$ cat src/rtl/seq_booth_multiplier_pkg.sv
// Shared definitions for multi-cycle arithmetic blocks: FSM state encoding
// and iteration-counter sizing.
package mult_pkg;

    typedef enum logic [1:0] {
        IDLE = 2'd0,
        CALC = 2'd1,
        DONE = 2'd2
    } mult_state_t;

    // Width of a down-counter that must hold values 0..max_count.
    function automatic int cnt_width(input int max_count);
        return (max_count < 2) ? 1 : $clog2(max_count + 1);
    endfunction

endpackage

$ cat src/rtl/seq_booth_multiplier_booth_step.sv
// One radix-2 Booth iteration: conditional add/sub of M into the upper half,
// followed by an arithmetic right shift of {acc, Q, q_m1}.
module booth_step #(
    parameter int W = 9
) (
    input  logic [W-1:0] acc_i,
    input  logic [W-1:0] q_i,
    input  logic         q_m1_i,
    input  logic [W-1:0] m_i,
    output logic [W-1:0] acc_o,
    output logic [W-1:0] q_o,
    output logic         q_m1_o
);

    logic [W-1:0] sum;

    // Booth recoding of {q0, q(-1)} selects add, subtract or pass-through.
    always_comb begin
        sum = acc_i;
        case ({q_i[0], q_m1_i})
            2'b01:   sum = acc_i + m_i;
            2'b10:   sum = acc_i - m_i;
            default: sum = acc_i;
        endcase
    end

    assign acc_o  = {sum[W-1], sum[W-1:1]};
    assign q_o    = {sum[0], q_i[W-1:1]};
    assign q_m1_o = q_i[0];

endmodule

$ cat src/rtl/seq_booth_multiplier.sv
// Sequential radix-2 Booth multiplier with start/done handshake and runtime
// signed/unsigned mode; one result every N+2 cycles.
module seq_booth_multiplier
    import mult_pkg::*;
#(
    parameter int N = 8
) (
    input  logic           clk,
    input  logic           rst,
    input  logic           start,
    input  logic           signed_mode,
    input  logic [N-1:0]   a,
    input  logic [N-1:0]   b,
    output logic           busy,
    output logic           done,
    output logic [2*N-1:0] product
);

    // One extra bit lets both unsigned and signed operands be handled as signed.
    localparam int W  = N + 1;
    localparam int CW = cnt_width(N + 1);

    mult_state_t    state_q;
    logic [W-1:0]   m_q;
    logic [W-1:0]   acc_q;
    logic [W-1:0]   q_q;
    logic           qm1_q;
    logic [W-1:0]   acc_d;
    logic [W-1:0]   q_d;
    logic           qm1_d;
    logic [CW-1:0]  cnt_q;
    logic           busy_q;
    logic           done_q;
    logic [2*N-1:0] product_q;

    booth_step #(.W(W)) u_step (
        .acc_i  (acc_q),
        .q_i    (q_q),
        .q_m1_i (qm1_q),
        .m_i    (m_q),
        .acc_o  (acc_d),
        .q_o    (q_d),
        .q_m1_o (qm1_d)
    );

    // Control FSM, iteration counter, datapath and output registers.
    always_ff @(posedge clk) begin
        if (rst) begin
            state_q   <= IDLE;
            busy_q    <= 1'b0;
            done_q    <= 1'b0;
            product_q <= '0;
            m_q       <= '0;
            acc_q     <= '0;
            q_q       <= '0;
            qm1_q     <= 1'b0;
            cnt_q     <= '0;
        end else begin
            case (state_q)
                IDLE: begin
                    done_q <= 1'b0;
                    if (start) begin
                        m_q     <= {signed_mode & a[N-1], a};
                        q_q     <= {signed_mode & b[N-1], b};
                        acc_q   <= '0;
                        qm1_q   <= 1'b0;
                        cnt_q   <= CW'(N + 1);
                        busy_q  <= 1'b1;
                        state_q <= CALC;
                    end
                end
                CALC: begin
                    acc_q <= acc_d;
                    q_q   <= q_d;
                    qm1_q <= qm1_d;
                    cnt_q <= cnt_q - CW'(1);
                    if (cnt_q == CW'(1)) begin
                        state_q <= DONE;
                    end
                end
                DONE: begin
                    // The top two bits of {acc, Q} are pure sign extension.
                    product_q <= {acc_q[N-2:0], q_q};
                    done_q    <= 1'b1;
                    busy_q    <= 1'b0;
                    state_q   <= IDLE;
                end
                default: begin
                    state_q <= IDLE;
                    busy_q  <= 1'b0;
                    done_q  <= 1'b0;
                end
            endcase
        end
    end

    assign busy    = busy_q;
    assign done    = done_q;
    assign product = product_q;

endmodule

$ cat config.mk
export PLATFORM = asap7
export DESIGN_NAME = seq_booth_multiplier
export DESIGN_NICKNAME = d
export VERILOG_FILES = /design/src/rtl/seq_booth_multiplier_pkg.sv /design/src/rtl/seq_booth_multiplier_booth_step.sv /design/src/rtl/seq_booth_multiplier.sv
export SDC_FILE = /design/constraint.sdc
export NUM_CORES = 1
export LEC_CHECK = 0
export ABC_AREA = 1
export BUFFER_PORTS_ARGS = -buffer_cell BUFx4_ASAP7_75t_R
export CAP_MARGIN = 5
export CORE_ASPECT_RATIO = 1.2
export CORE_MARGIN = 1
export CORE_UTILIZATION = 50
export CORNER = TC
export DETAILED_ROUTE_END_ITERATION = 6
export GPL_TIMING_DRIVEN = 0
export PLACE_DENSITY = 0.74
export SYNTH_ARGS = -nofsm -noshare
export SYNTH_HDL_FRONTEND = slang
export SYNTH_SLANG_ARGS = --single-unit
$ cat constraint.sdc
# times in ps, capacitances in fF
create_clock -name clk -period 455 [get_ports clk]
set_input_delay 68.25 -clock clk [delete_from_list [all_inputs] [get_ports clk]]
set_output_delay 68.25 -clock clk [all_outputs]
set_load 0.5 [all_outputs]
=== Yosys cells after proc, flatten, opt, wreduce, memory -nomap -nowiden ===
Index checks and enable logic that the tools add are counted.

* Flip-flop bits (word level): 52
* Memory bits (writable): 0
* Output and inout port bits: 18
* Bits of input ports: 20
* Word-level logic and storage cells: 43
* Memory bits (read-only): 0
* Bits in latches: 0
* Memories kept: 0

* Equality and inequality tests: 7
* Mux-type cells: 15
* Divide/modulo/power cells: 0
* $add $sub $neg: 3
* $mul: 0
* Bitwise gates (word level): 3
* Magnitude comparators: 0
* Shifts and indexed selects: 0
* Reduce and logical (&&, ||, !) cells: 6

{| class="wikitable"
|+ Operators by type and width
! cell !! count
|-
| $pmux W9 S2 || 3
|-
| $mux W9 || 2
|-
| $add A9 B9 Y9 || 1
|-
| $sub A9 B9 Y9 || 1
|-
| $pmux W4 S2 || 1
|-
| $reduce_and A2 Y1 || 4
|-
| $pmux W1 S2 || 3
|-
| $eq A2 B1 Y1 const B || 2
|-
| $eq A2 B2 Y1 const B || 2
|-
| $eq A4 B1 Y1 const B || 1
|-
| $mux W2 || 2
|-
| $mux W4 || 1
|-
| $ne A2 B2 Y1 const B || 2
|-
| $pmux W2 S2 || 1
|-
| $sub A4 B1 Y4 const B || 1
|-
| $and A1 B1 Y1 || 2
|-
| $logic_not A2 Y1 || 1
|-
| $mux W1 || 2
|-
| $reduce_bool A2 Y1 || 1
|-
| $not A1 Y1 || 1
|}

=== Depth between registers and ports, before layout ===
Gate-level depths: netlist of the first run.

* Word-level depth: 3
* Mapped depth: 15
* Mapped depth without buffers: 15

=== Modules after synthesis ===
A second synthesis of the first run with hierarchy kept.

* Cell total of the unflattened synthesis: 396
* Area total of the unflattened synthesis: 47.677 um2

{| class="wikitable"
|+ Modules (own cells, without submodules)
! module !! times used !! cells an instance !! seq. area each (um2) !! area an instance (um2)
|-
| seq_booth_multiplier || 1 || 262 || 15.163 || 33.928
|-
| booth_step || 1 || 134 || 0.000 || 13.749
|}

=== Worst setup path before layout of the first run ===
No wires, ideal clock.

* Path kind: register to register
* Start point: register q_q[0]
* End point: register acc_q[5]
* Setup slack: 70.6 ps
* Library setup time: 21.6 ps
* Path buffers: 0
* Clock period less this slack: 384.4 ps
* Data arrival time: 362.8 ps
* Cell stages (with the launch flop): 15
* Required time: 433.4 ps
* Path through: DFFHQNx1 INVx4 NAND2x2 NAND2x1 XOR2x2 FAx1 NOR2x1 INVx1 OAI21x1 AOI21x1 NAND2x1 AOI21x1 XOR2x2 AO21x1 AOI21x1

* Longest elaborated chain between the ends: 3
* Elaborated cells between the ends (all ways): 4
* Those cells by class: eq/ne (2); mux (2)

{| class="wikitable"
|+ Ends and longest elaborated chain
! element !! RTL line !! RTL
|-
| start, declared || seq_booth_multiplier.sv:26 || <nowiki>logic [W-1:0] q_q;</nowiki>
|-
| start signal, assigned || seq_booth_multiplier.sv:64 || <nowiki>q_q <= {signed_mode & b[N-1], b};</nowiki>
|-
| start signal, assigned || seq_booth_multiplier.sv:74 || <nowiki>q_q <= q_d;</nowiki>
|-
| $eq A2 B2 Y1 / $eq A2 B1 Y1 (equally long branches) || seq_booth_multiplier_booth_step.sv:20 || <nowiki>case ({q_i[0], q_m1_i})</nowiki>
|-
| $pmux W9 S2 (*) || seq_booth_multiplier_booth_step.sv:20 ||
|-
| $pmux W9 S2 (*) || seq_booth_multiplier.sv:59 || <nowiki>case (state_q)</nowiki>
|-
| end signal, assigned || seq_booth_multiplier.sv:54 || <nowiki>acc_q <= '0;</nowiki>
|-
| end signal, assigned || seq_booth_multiplier.sv:65 || <nowiki>acc_q <= '0;</nowiki>
|-
| end signal, assigned || seq_booth_multiplier.sv:73 || <nowiki>acc_q <= acc_d;</nowiki>
|-
| end, declared || seq_booth_multiplier.sv:25 || <nowiki>logic [W-1:0] acc_q;</nowiki>
|}

Every way passes the cells marked *; elsewhere a longest branch is shown, timed or not.
A chain may end at the register's enable or synchronous reset.

=== Worst setup path in the final report of the first run ===
Same ends and word-level chain as after synthesis.

==> results.yml, run 1 <==
cts:
  insertion_delay_ps: 60
  cts_resized: 0
  cts.sinks: 51
  path_clk_slew_ps: 49
  cts_tree: "built"
  root_buffer: "BUFx2"
  hold_buffers: 0
  clock_path_buffers: 2
  numCtsBuffers: 5
  htree_levels: 2
  cts_setup_buffers: 0
route:
  ant_nets: 0
  first_iter_violations: 37
  num_vias: 3019
  wirelength_um: 787
  drc_errors: 0
  avgRoutedWirePerCell_um: 1.67
  via_per_inst: 6.41
  dr.pass1.iters: 3
job:
  maxCapViolations: 0
sta:
  finalWorstSetupSlack_ps: 37.5
  layout_worst_path_cycle_share: 0.918
  finalHoldViolations: 0
  setup_viol: 0
  setup_tns_ps: 0
  final-max-slew-violation-count: 0
  rsz0062_at_grt: "no"
  fin_skew_ps: 6.33
  tightest_slew_ps: 81.2
  period_needed_ps: 418
  max_slew_margin: 0.746
  fmaxAchievable_mhz: 2400
worst_setup_path:
  crit_chain: "INVx4 -> NAND2x2 -> NAND2x1 -> XOR2x2 -> FAx1 -> NOR2x1 -> INVx1 -> OAI21x1 -> AOI21x1 -> NAND2x1 -> AOI21x1 -> XOR2x2 -> AO21x1 -> AOI21x1"
  cpMostUsedCell: "AOI21x1"
  worstReg2RegEnd: "acc_q[5]"
  worstReg2RegStart: "q_q[0]"
  cp_top_family: "simple AND/OR/NAND/NOR gates"
  slowest_delay_ps: 84
  path_depth: 14
  startpoint: "q_q[0]"
  rrSetupSlack_ps: 37
  crit_required_ps: 500
  cp_slowest_cell: "DFFHQNx1"
  cp.arrival_ps: 462
  path_class: "reg2reg"
  critPathCaptureType: "register"
  worst-path-buf-inv: 2
  startpoint_type: "register"
  worst-path-max-fanout: 8
  crit_end: "acc_q[5]"
  worst-r2r-cell-count: 14
placement:
  pre_cts_ws_ps: 44.3
  hpwlAfterDp_um: 617
  portBuffers: 37
  place_congestion: 0.527
yosys:
  synthesis.area_um2: 43.6
  synth-seq-cells: 51
  synthDistinctLibCells: 28
  synthesis.nets: 374
  yosys_warnings: 1
  syn_inst: 352
  ys_seq_area_frac: 0.341
  syn_avg_cell_area_um2: 0.124
global_route:
  grt_max_degree: 16
  grtUsagem4: 0.0218
  m3_usage: 0.166
  top_usage_layer: "M3"
  grt.total_usage: 0.0780
  m2_usage: 0.165
  grt_pass1_vias: 2833
  grt_remaining_overflow: 0
  grt_pass1_wl_um: 1300
pwr:
  p_per_area_nw_per_um2: 7260
  ir_drop_v: 0.00188
  p_leak_nw: 43.3
layout:
  antennaDiodeCount: 0
  nNetsFinal: 418
  layout-drive-gt1-share: 0.340
  fillers: 451
  synthToLayoutAreaGrowth_pct: 15.0
worst_hold_path:
  whs_path_depth: 2
  hold_path.class: "in2reg"
  hold_start: "a[6]"
status:
  status: "finished, final reports clean"
floorplanning:
  core_area_um2: 84.7
  num_io_pins: 38
  core.rowCount: 37
  dieArea_um2: 129
  die_height_um: 12.2
  initial_core_util: 0.515
  fp.dieW_um: 10.5
final cells by class:
cell class                 instances  area [um2]  area share
buffer                            14        1.11      0.0221
clock buffer                       6       0.437     0.00873
clock inverter                     2       0.146     0.00291
inverter                          57        2.58      0.0515
multi-input combinational        230        25.0       0.500
sequential                        51        14.9       0.297
tap                               74        2.16      0.0431
timing repair buffer              37        3.78      0.0754
layer usage:
layer	vias to the layer above	wire [um]	share of wire
M1	1245	-	-
M2	1631	307	0.39
M3	115	403	0.51
M4	28	47	0.060
M5	0	28	0.036
M6	0	0	0
M7	-	0	0
worst min path at each step:
stage / endpoint
detailed placement: product[4]
CTS: m_q[6]
floorplan: product[1]
finish: m_q[6]
global route: m_q[6]
global placement: product[4]
cells by family (layout without fill, tap and decap cells):
kind of cell             Yosys count  after routing  synth area share
AO/OA/AOI/OAI                    132            132             0.338
AND/OR/NAND/NOR                   88             88             0.197
buffers and inverters             71            116            0.0846
flip-flops                        51             51             0.341
XOR/XNOR                           8              8            0.0298
adder cells (fa/ha/maj)            2              2           0.00936
flip-flops by register name (all words and copies together), names as in the netlist:
name and flops:
q_q 9, cnt_q 4, done 1, product 16, m_q 9, qm1_q 1
state_q 2, busy 1, acc_q 8
placed cells by master, fill, tap and decap left out, types with 4 or more instances in the layout:
cell type / count
OA21x2: 46
AO21x1: 24
BUFx2: 18
NAND3x1: 5
OAI21x1: 13
AOI21x1: 34
NOR2x2: 4
AOI221x1: 8
NAND2x1: 35
XOR2x2: 5
BUFx4: 37
AND2x2: 11
AO32x1: 4
INVx1: 53
AND3x1: 7
NOR2x1: 18
DFFHQNx1: 51
worst reg2reg max path, stage delays in order, from the launching register on:
cell and delay (ps):
DFFHQNx1 84, INVx4 19, NAND2x2 35, NAND2x1 18
XOR2x2 32, FAx1 44, NOR2x1 24, INVx1 15
OAI21x1 13, AOI21x1 18, NAND2x1 13, AOI21x1 22
XOR2x2 32, AO21x1 22, AOI21x1 12
per-stage QoR:
step	cell area (um2)	power (mW)	util	hold slack [ps]	std cells
finish	50.1	0.364	0.592	28.6	471
floorplan	43.6	0.290	-	51.4	352
global route	50.1	0.375	0.592	24.6	471
CTS	50.1	0.364	0.592	28.1	471
detailed placement	49.5	0.310	0.585	53.1	463
global placement	49.5	0.309	0.585	52.6	463
power breakdown:
part | internal [mW] | leakage, nW | switching, mW
combinational | 0.0633 | 31.4 | 0.0819
sequential | 0.148 | 11.4 | 0.0110
clock | 0.0153 | 0.563 | 0.0444
Yosys cell counts:
library cell  number  area (um2)
INVx1             53        2.32
BUFx4f             2       0.233
OAI21x1           13        1.52
AO22x1             2       0.262
DFFHQNx1          51        14.9
AND2x2            11       0.962
NAND2x2            3       0.437
NOR2x2             4       0.583
AO32x1             4       0.467
AND5x1             1       0.117
NOR2x1            18        1.57
OR3x1              3       0.262
AND3x1             7       0.612
XOR2x2             5       0.802
OA211x2            1       0.117
BUFx2             12       0.875
INVx4              1      0.0875
INVx2              3       0.175
AOI221x1           8        1.63
XNOR2x2            2       0.321
NAND3x1            5       0.802
AO21x1            24        2.10
NOR3x1             1       0.160
NAND2x1           35        3.06
XOR2x1             1       0.175
AOI21x1           34        3.97
OA21x2            46        4.69
FAx1               2       0.408
Note: power is estimated with default switching activity, not from simulation.
==> inputs of run 2 (changes only) <==
--- a/config.mk
+++ b/config.mk
@@ -14,7 +14,9 @@
 export CORNER = TC
 export DETAILED_ROUTE_END_ITERATION = 6
 export GPL_TIMING_DRIVEN = 0
-export PLACE_DENSITY = 0.74
+export PLACE_DENSITY = 0.77
+export REMOVE_ABC_BUFFERS = 1
+export SKIP_CTS_REPAIR_TIMING = 1
 export SYNTH_ARGS = -nofsm -noshare
 export SYNTH_HDL_FRONTEND = slang
 export SYNTH_SLANG_ARGS = --single-unit
==> run 2 against run 1 <==
  * Setup slack worse by 2.8 ps
  * Sequential power about the same
  * Routed wire length down 10%
  * Core utilization down 0.79 points
  * Final area down 1.3%
  * Via count down 5.9%
  * Maximum frequency down 0.67%
  * Flip-flop and latch count unchanged
  * Clock power up 41%
  * Clock skew up 1.4 ps
  * Sequential share of layout area up 0.40 points
  * Die area unchanged
  * Largest power group unchanged
==> results.yml, run 2 (same netlist as run 1, synthesis figures left out) <==
status:
  status: "finished, final reports clean"
floorplanning:
  initial_core_util: 0.515
  num_io_pins: 38
  fp.dieW_um: 10.5
  die_height_um: 12.2
  core_area_um2: 84.7
  dieArea_um2: 129
  core.rowCount: 37
layout:
  layout_common_cells: "INVx1, DFFHQNx1, OA21x2"
  nNetsFinal: 404
  synthToLayoutAreaGrowth_pct: 13.4
  fillers: 481
  multi_input_area_um2: 25.0
  largest_reg_flops: 16
  antennaDiodeCount: 0
  layout-drive-gt1-share: 0.316
  postLayoutCoreUtil: 0.584
  final_common_cell: "INVx1"
  design_area_um2: 49.4
  regArea_um2: 14.9
worst_setup_path:
  critPathCaptureType: "register"
  slowest_delay_ps: 87
  worstReg2RegEnd: "acc_q[5]"
  rrSetupSlack_ps: 35
  startpoint_type: "register"
  worstReg2RegStart: "q_q[0]"
  worst-r2r-cell-count: 14
  crit_chain: "INVx4 -> NAND2x2 -> NAND2x1 -> XOR2x2 -> FAx1 -> NOR2x1 -> INVx1 -> OAI21x1 -> AOI21x1 -> NAND2x1 -> AOI21x1 -> XOR2x2 -> AO21x1 -> AOI21x1"
  worst-path-buf-inv: 2
  cpMostUsedCell: "AOI21x1"
  cp.arrival_ps: 463
  cp_slowest_cell: "DFFHQNx1"
  path_class: "reg2reg"
  cp_top_family: "flip-flops"
  crit_required_ps: 497
  worst-path-max-fanout: 8
cts:
  htree_levels: 2
  clock_path_buffers: 2
  cts.sinks: 51
  root_buffer: "BUFx2"
  cts_tree: "built"
  numCtsBuffers: 5
  path_clk_slew_ps: 50
  insertion_delay_ps: 60
pwr:
  switchingPower_mw: 0.136
  ir_drop_v: 0.00233
  p_sw_frac: 0.355
  comb_power_share: 0.364
  seqPwrFrac: 0.417
  intPower_mw: 0.247
  pwr-share-clk: 0.219
  p_leak_nw: 42.7
  p_per_area_nw_per_um2: 7750
sta:
  finalHoldViolations: 0
  final-max-slew-violation-count: 0
  finalWorstSetupSlack_ps: 34.7
  setup_viol: 0
  setup_tns_ps: 0
  period_needed_ps: 420
  holdWs_ps: 30.3
  fin_skew_ps: 7.74
  max_slew_margin: 0.390
  tightest_slew_ps: 195
  rsz0062_at_grt: "no"
  layout_worst_path_cycle_share: 0.924
  fmaxAchievable_mhz: 2380
worst_hold_path:
  whs_path_depth: 2
  holdPathEnd: "m_q[2]"
  hold_start: "a[2]"
  hold_path.class: "in2reg"
route:
  ant_nets: 0
  wirelength_um: 708
  avgRoutedWirePerCell_um: 1.55
  drc_errors: 0
  via_per_inst: 6.22
  dr.pass1.iters: 2
  num_vias: 2842
  first_iter_violations: 59
placement:
  portBuffers: 37
  place_area_um2: 48.4
  place_congestion: 0.505
  pre_cts_ws_ps: 42.4
  hpwlAfterDp_um: 545
global_route:
  grt_pass1_vias: 2869
  grt_max_degree: 30
  grt_pass1_wl_um: 1240
  grt.total_usage: 0.0720
  grt_remaining_overflow: 0
job:
  maxCapViolations: 0
-- run 2: cell types whose count changed in the layout (fill, tap and decap cells not counted) --
| cell | previous run | this run |
|---|---|---|
| BUFx4f | 2 | 1 |
| BUFx24 | 0 | 1 |
| INVx5 | 0 | 1 |
| BUFx2 | 18 | 5 |
| INVx3 | 2 | 0 |
-- run 2: per-stage QoR --
stage	power, mW	std cells
finish	0.383	457
CTS	0.385	457
global placement	0.304	449
floorplan	0.286	338
global route	0.396	457
detailed placement	0.306	449
-- run 2: worst max-delay path by stage --
stage	start	endpoint	slack (ps)	cells past startpoint
5_1_grt	q_q[0]	acc_q[5]	17	14
6_report	q_q[0]	acc_q[5]	35	14
4_1_cts	q_q[0]	acc_q[5]	32	14
3_3_place_gp	q_q[0]	acc_q[5]	45	14
3_5_place_dp	q_q[0]	acc_q[5]	42	14
2_1_floorplan	q_q[0]	acc_q[5]	71	14
-- run 2: routing by layer --
layer | wire length [um] | track usage | vias up
M1 | - | - | 1216
M2 | 284 | 0.153 | 1518
M3 | 367 | 0.158 | 91
M4 | 41 | 0.0167 | 17
M5 | 15 | 0.0198 | 0
M6 | 0 | 0 | 0
M7 | 0 | 0 | -
-- run 2: final cells by class --
class / count / share of cell area
multi-input cells: 230 / 0.506
inverters: 57 / 0.0522
repair buffers: 37 / 0.0764
well taps: 74 / 0.0436
clock buffers: 7 / 0.0186
flip-flops and latches: 51 / 0.301
clock inverters: 1 / 0.00206
-- run 2: power by group through the flow --
stage,combinational [mW],sequential (mW),clock (mW)
after global placement,0.138,0.166,0
final,0.139,0.160,0.0841
after floorplan,0.121,0.165,0
after global routing,0.147,0.161,0.0879
after detailed placement,0.140,0.166,0
after CTS,0.140,0.160,0.0849
